[src/rtl/branch_resolve.sv]
// Conditional branch resolution for the decode stage.
// Decides branch direction from the comparator result, computes the target,
// stalls fetch/decode while operands are outstanding, and squashes one
// wrong-path instruction after a taken branch. Resolution outputs are
// registered (one-cycle latency); stall is combinational.
module branch_resolve (
    input  logic        clk,
    input  logic        rst_n,
    input  logic        br_valid,
    input  logic [2:0]  br_op,
    input  logic [1:0]  cmp_res,
    input  logic        opnd_ready,
    input  logic        kill,
    input  logic [31:0] pc_id,
    input  logic [15:0] imm16,
    output logic        stall,
    output logic        res_valid,
    output logic        taken,
    output logic [31:0] target,
    output logic        flush,
    output logic        err,
    output logic [15:0] br_cnt,
    output logic [15:0] tk_cnt
);

    typedef enum logic [1:0] {IDLE = 2'd0, WAIT = 2'd1, FLUSH = 2'd2} state_t;

    state_t      state, state_nxt;
    logic        resolve;
    logic        dir_taken;
    logic        illegal;
    logic [31:0] tgt;
    logic [15:0] br_cnt_nxt, tk_cnt_nxt;

    // Direction decode; illegal compares and reserved opcodes fall through as not taken
    always_comb begin
        illegal   = (cmp_res == 2'b11) || (br_op > 3'd5);
        dir_taken = 1'b0;
        case (br_op)
            3'd0:    dir_taken = (cmp_res == 2'b01);
            3'd1:    dir_taken = (cmp_res == 2'b00) || (cmp_res == 2'b10);
            3'd2:    dir_taken = (cmp_res == 2'b00) || (cmp_res == 2'b01);
            3'd3:    dir_taken = (cmp_res == 2'b10);
            3'd4:    dir_taken = (cmp_res == 2'b00);
            3'd5:    dir_taken = (cmp_res == 2'b10) || (cmp_res == 2'b01);
            default: dir_taken = 1'b0;
        endcase
        if (illegal) dir_taken = 1'b0;
        // word offset scaled to bytes; 32-bit add wraps silently
        tgt     = pc_id + 32'd4 + {{14{imm16[15]}}, imm16, 2'b00};
        // FLUSH never resolves: the instruction presented there is wrong-path
        resolve = !kill && opnd_ready &&
                  (((state == IDLE) && br_valid) || (state == WAIT));
    end

    // State register
    always_ff @(posedge clk) begin
        if (!rst_n) state <= IDLE;
        else        state <= state_nxt;
    end

    // Next-state logic; kill overrides everything and returns to IDLE
    always_comb begin
        state_nxt = state;
        if (kill) begin
            state_nxt = IDLE;
        end else begin
            case (state)
                IDLE: begin
                    if (resolve)       state_nxt = dir_taken ? FLUSH : IDLE;
                    else if (br_valid) state_nxt = WAIT;
                end
                WAIT: begin
                    if (resolve)       state_nxt = dir_taken ? FLUSH : IDLE;
                end
                FLUSH:   state_nxt = IDLE;
                default: state_nxt = IDLE;
            endcase
        end
    end

    // Combinational stall: hold decode while a branch waits on its operands
    always_comb begin
        stall = 1'b0;
        if (!kill) begin
            case (state)
                IDLE:    stall = br_valid && !opnd_ready;
                WAIT:    stall = !opnd_ready;
                default: stall = 1'b0;
            endcase
        end
    end

    // Saturating counter increments
    always_comb begin
        br_cnt_nxt = br_cnt;
        tk_cnt_nxt = tk_cnt;
        if (resolve && (br_cnt != 16'hFFFF))              br_cnt_nxt = br_cnt + 16'd1;
        if (resolve && dir_taken && (tk_cnt != 16'hFFFF)) tk_cnt_nxt = tk_cnt + 16'd1;
    end

    // Registered resolution outputs, sticky error and counters
    always_ff @(posedge clk) begin
        if (!rst_n) begin
            res_valid <= 1'b0;
            taken     <= 1'b0;
            target    <= 32'd0;
            flush     <= 1'b0;
            err       <= 1'b0;
            br_cnt    <= 16'd0;
            tk_cnt    <= 16'd0;
        end else begin
            res_valid <= resolve;
            flush     <= resolve && dir_taken;
            if (resolve) begin
                taken  <= dir_taken;
                target <= tgt;
            end
            if (resolve && illegal) err <= 1'b1;
            br_cnt <= br_cnt_nxt;
            tk_cnt <= tk_cnt_nxt;
        end
    end

endmodule

[config.mk]
export PLATFORM = asap7
export DESIGN_NAME = branch_resolve
export DESIGN_NICKNAME = d
export VERILOG_FILES = /design/src/rtl/branch_resolve.sv
export SDC_FILE = /design/constraint.sdc
export NUM_CORES = 1
export LEC_CHECK = 0
export BUFFER_PORTS_ARGS = -buffer_cell BUFx4_ASAP7_75t_R
export CORE_MARGIN = 1
export CORE_UTILIZATION = 30
export CORNER = TC
export CTS_CLUSTER_SIZE = 30
export DETAILED_ROUTE_END_ITERATION = 12
export GPL_TIMING_DRIVEN = 0
export SLEW_MARGIN = 20
export SYNTH_ARGS = -nofsm -noshare
export SYNTH_HDL_FRONTEND = slang
export SYNTH_SLANG_ARGS = --single-unit
[constraint.sdc]
# times in ps, capacitances in fF
create_clock -name clk -period 355 [get_ports clk]
set_input_delay 17.75 -clock clk [delete_from_list [all_inputs] [get_ports clk]]
set_output_delay 17.75 -clock clk [all_outputs]
set_load 2 [all_outputs]
# Yosys cells after proc, flatten, opt, wreduce, memory -nomap -nowiden
# Index checks and enable logic that the tools add are counted.
dict set report totals {
  register_bits 70
  in_bits 58
  out_inout_bits 69
  word_cells 56
}
dict set report op_classes {
  n_addsub 4
  order_cmp 1
  n_eq_ne 13
  n_mux 9
  bitwise 1
  reduce_logical 20
}
# operator n
set op_table {}
lappend op_table {{$add 16x1->16 const B} 2}
lappend op_table {{$add 32x3->32 const B} 1}
lappend op_table {{$add 32x32->32} 1}
lappend op_table {{$ne 16x16->1 const B} 2}
lappend op_table {{$logic_and 1x1->1} 8}
lappend op_table {{$mux 2} 4}
lappend op_table {{$eq 3x2->1 const B} 2}
lappend op_table {{$eq 3x3->1 const B} 2}
lappend op_table {{$pmux 1 s6} 1}
lappend op_table {{$logic_or 1x1->1} 5}
lappend op_table {{$eq 2x1->1 const B} 2}
lappend op_table {{$eq 2x2->1 const B} 2}
lappend op_table {{$logic_not 2->1} 2}
lappend op_table {{$pmux 2 s2} 1}
lappend op_table {{$eq 3x1->1 const B} 1}
lappend op_table {{$gt 3x3->1 const B} 1}
lappend op_table {{$logic_not 3->1} 1}
lappend op_table {{$ne 3x3->1 const B} 1}
lappend op_table {{$logic_not 1->1} 2}
lappend op_table {{$mux 1} 2}
lappend op_table {{$ne 2x2->1 const B} 1}
lappend op_table {{$pmux 1 s2} 1}
lappend op_table {{$reduce_and 2->1} 1}
lappend op_table {{$reduce_or 2->1} 1}
lappend op_table {{$not 1->1} 1}

# Depth between registers and ports, before layout
dict set report depth {
  depth_word 7
  depth_mapped 10
  mapped_depth_nobuf 10
}

# Least setup slack after synthesis
# No wires, ideal clock.
dict set report synth_path {
  kind {reg2reg}
  from {register tk_cnt[2]}
  to {register tk_cnt[13]}
  setup_ps 14.8
  arrival_time_ps 346.1
  slack_ps -5.9
  path_stages_with_launch 9
  path_buffers 0
  synth_period_minus_slack_ps 360.9
  path_cell_list {DFFHQNx1 -> OR5x2 -> OR4x1 -> OR5x1 -> OA211x2 -> NAND2x2 -> OR4x2 -> XNOR2x1 -> AND2x4}
}
dict set report synth_via {
  elab_chain_cells 2
}
# item line_no
set synth_rtl {}
lappend synth_rtl {{from (decl)} 23} ;# output logic [15:0] tk_cnt
lappend synth_rtl {{from (signal assigned)} 121} ;# tk_cnt <= tk_cnt_nxt;
lappend synth_rtl {{parallel branches: the longest is 2 deep, another holds $add 16x1->16} -}
# Parallel ways; which one is timed is not known.
# A chain may end at the register's enable or synchronous reset.

# Worst setup path after layout
dict set report layout_path {
  from {register tk_cnt[4]}
  to {register tk_cnt[13]}
}
# The elaborated chain is that of the path after synthesis.

==> metrics.txt <==
first-pass detailed-route iteration total 4; layout cell share with drive strength beyond 1 0.479; R2R setup slack -2 ps; Clock power frac 0.287; Mapped Area 86.1 um2; # diodes 0; RD Place Congestion 0.548; WS Path Type reg2reg; R2R Path Start tk_cnt[4]; Initial DRC Count 186; instance count on the critical path 8; DR WL M4 136 um; Post-Syn Instances 729; Critical-path top delay cell OR5x2; Crit path max-delay family simple AND/OR/NAND/NOR gates; switch share 0.297; # DRC 0; Pwr per Cell Area 6360 nW/um2; crit-path cells OR5x2 > OR4x1 > OR5x1 > OA211x2 > NAND2x2 > OR4x2 > XNOR2x1 > AND2x4; Flop pwr share 0.365; status finished with violations; peak supply drop 0.00177 V; final count of pins violating max slew 0; Synth warnings 1; M2 WL 866 um; Post-Route WL 2060 um; # nets final 930; Hold Vio Cnt, Final 0; sequential fraction of the synthesis area 0.237; largest net degree at the start of global routing 13; I/O pin cnt 127; vias per cell 6.74; DPL Wire Length 1700 um; final hold slack 5.76 ps; Clock Latency Late Sink 63 ps; Least-Margin Pin Slew 86.1 ps; H-tree depth 3; I/O Buffers 118; ys flop type DFFHQNx1; floorplan row count 62; endpoints failing setup 1; overall routing resource usage 0.0688; Starting Density 0.304; first-pass GRT wire length 3170 um; Worst Hold End res_valid; violated checks negative setup slack; R2R depth 8; WL per Instance 2.06 um; final std cells w/o fill 1000; CP max FO 4; Clock Root Buffer BUFx4; Slew HR 0.731; fin crit share 1.01; Die Height 18.9 um; post-synth net total 788; fmax 2800 MHz; Area after DPL 102 um2; Required @ worst endpoint 407 ps; cell area after layout 105 um2; Final TNS setup -2.43 ps; Comb power frac 0.348; Num CTS Buffers 9; gr ovfl total 0; hold depth 3; remaining antenna violation count 0; Die W 18.9 um; post-synth cell types 39; vias in the first global route 6288; Avg Cell Area, Syn 0.118 um2; leak pwr 100 nW; # clock sinks 70; P_sw 0.000199 W; CP max stage delay 64 ps; unrepaired setup endpoints after global routing true; WP buf/inv 0; M3 WL post-DR 981 um; Final Skew 3.97 ps; R2R Path End tk_cnt[13]; crit start category register; Async SR Flop Fraction 0; clk slew on worst S/H paths 24 ps; Longest Clk Path Bufs 2; internal power 0.000469 W; worst setup margin -2.43 ps; hold path start opnd_ready; post-synthesis register bit count 70; Placed Cells 971; post-layout min period 357 ps; core area 283 um2; area grow syn2layout 21.9%; Max Cap Viol 0; HP Class in2reg; Critical Path End Type register; WP data arrival 410 ps; Die Area 359 um2; CTS tree done; via count 6736
## logic make-up after synthesis
kind of cell | after synthesis | share of synthesized area
buffers and inverters | 138 | 0.0814
AOI/OAI and AO/OA | 186 | 0.243
and+or+nand+nor | 246 | 0.274
adders and majority gates | 10 | 0.0161
DFF | 70 | 0.237
xor gates and xnor gates | 79 | 0.148
## tightest hold or removal path: stages
cell and delay [ps]:
BUFx2 15, BUFx2 26, AND3x1 23
## sequential cells by signal (all words and copies together) (netlist names)
name,cells
br_cnt,16
err,1
flush,1
res_valid,1
state,2
taken,1
target,32
tk_cnt,16
## synthesized netlist by cell type (all sizes together), types with 6 or more instances
cell / instances / area (um2)
INV: 106 / 4.68
DFFHQN: 70 / 20.4
AND2: 63 / 5.69
AO21: 59 / 5.16
XNOR2: 59 / 9.51
AND3: 44 / 3.85
OA21: 37 / 3.78
BUF: 32 / 2.33
NAND2: 30 / 2.68
OA211: 30 / 3.50
NOR2: 24 / 2.10
OR3: 20 / 1.75
XOR2: 20 / 3.21
OR4: 18 / 1.85
OAI21: 15 / 1.75
AO32: 14 / 1.63
OR2: 11 / 0.962
AND4: 10 / 1.02
MAJ: 9 / 1.18
NOR3: 9 / 1.44
OA31: 7 / 1.53
OR5: 7 / 0.846
AO221: 6 / 0.875
NAND3: 6 / 0.962
## power groups by stage
stage	clock network, W	registers [W]	logic, W
finish	0.000192	0.000244	0.000232
global route	0.000202	0.000244	0.000243
CTS	0.000194	0.000244	0.000234
detailed placement	0	0.000254	0.000232
global placement	0	0.000254	0.000231
floorplan	0	0.000254	0.000176
## through the flow
| stage | util | power [W] | setup WS, ps |
|---|---|---|---|
| 2_1_floorplan | - | 0.000430 | -2.12 |
| 3_3_place_gp | 0.360 | 0.000485 | -18.0 |
| 3_5_place_dp | 0.360 | 0.000486 | -18.5 |
| 4_1_cts | 0.371 | 0.000672 | -2.94 |
| 5_1_grt | 0.371 | 0.000689 | -11.0 |
| 6_report | 0.371 | 0.000668 | -2.43 |
## layout by cell type, fill, tap and decap left out, types with 6 or more instances in the layout
cell      instances
AND4x1           10
NOR2x1           24
AO32x1           14
OA31x2            7
DFFHQNx1         70
AND2x2           60
OA211x2          30
OA21x2           37
OAI21x1          15
AND3x1           44
NAND3x1           6
AO221x1           6
BUFx3             8
XNOR2x2          56
OR2x2            11
OR4x1            17
OR3x1            20
INVx1           105
BUFx4           127
XOR2x2           20
MAJx2             9
BUFx2            37
AO21x1           59
NAND2x1          29
NOR3x1            9
## worst max-delay path by stage
stage / from / to / slack (ps)
finish: tk_cnt[4] / tk_cnt[13] / -2
global route: tk_cnt[4] / tk_cnt[13] / -11
CTS: tk_cnt[4] / tk_cnt[13] / -3
detailed placement: imm16[1] / target[29] / -18
global placement: tk_cnt[2] / tk_cnt[13] / -18
floorplan: tk_cnt[2] / tk_cnt[13] / -2
## layout make-up
class                           instances  area, um2
Fill cell                            1463        178
Inverter                              106       4.68
Tap cell                              124       3.62
Multi-Input combinational cell        521       58.7
Sequential cell                        70       20.4
Buffer                                 32       2.33
Clock inverter                          3      0.248
Timing Repair Buffer                  131       13.2
Clock buffer                           13       1.84
## timing repair
item | in CTS | in global routing
pin swaps | 2 | 2
hold buffers | 4 | 0
hold endpoints to repair | 5 | 0
setup buffers | 8 | 1
resized for setup | 0 | 2
endpoints found under the setup margin | 6 | 4
## metal layers
| layer | GRT usage | up-vias | part of all wire |
|---|---|---|---|
| M4 | 0.0183 | 72 | 0.066 |
| M6 | 0 | 0 | 0 |
| M5 | 0.0221 | 0 | 0.037 |
| M3 | 0.136 | 272 | 0.48 |
| M2 | 0.159 | 3607 | 0.42 |
| M7 | 0 | - | 0 |
| M1 | - | 2785 | - |
(Power assumes the default switching activity.)
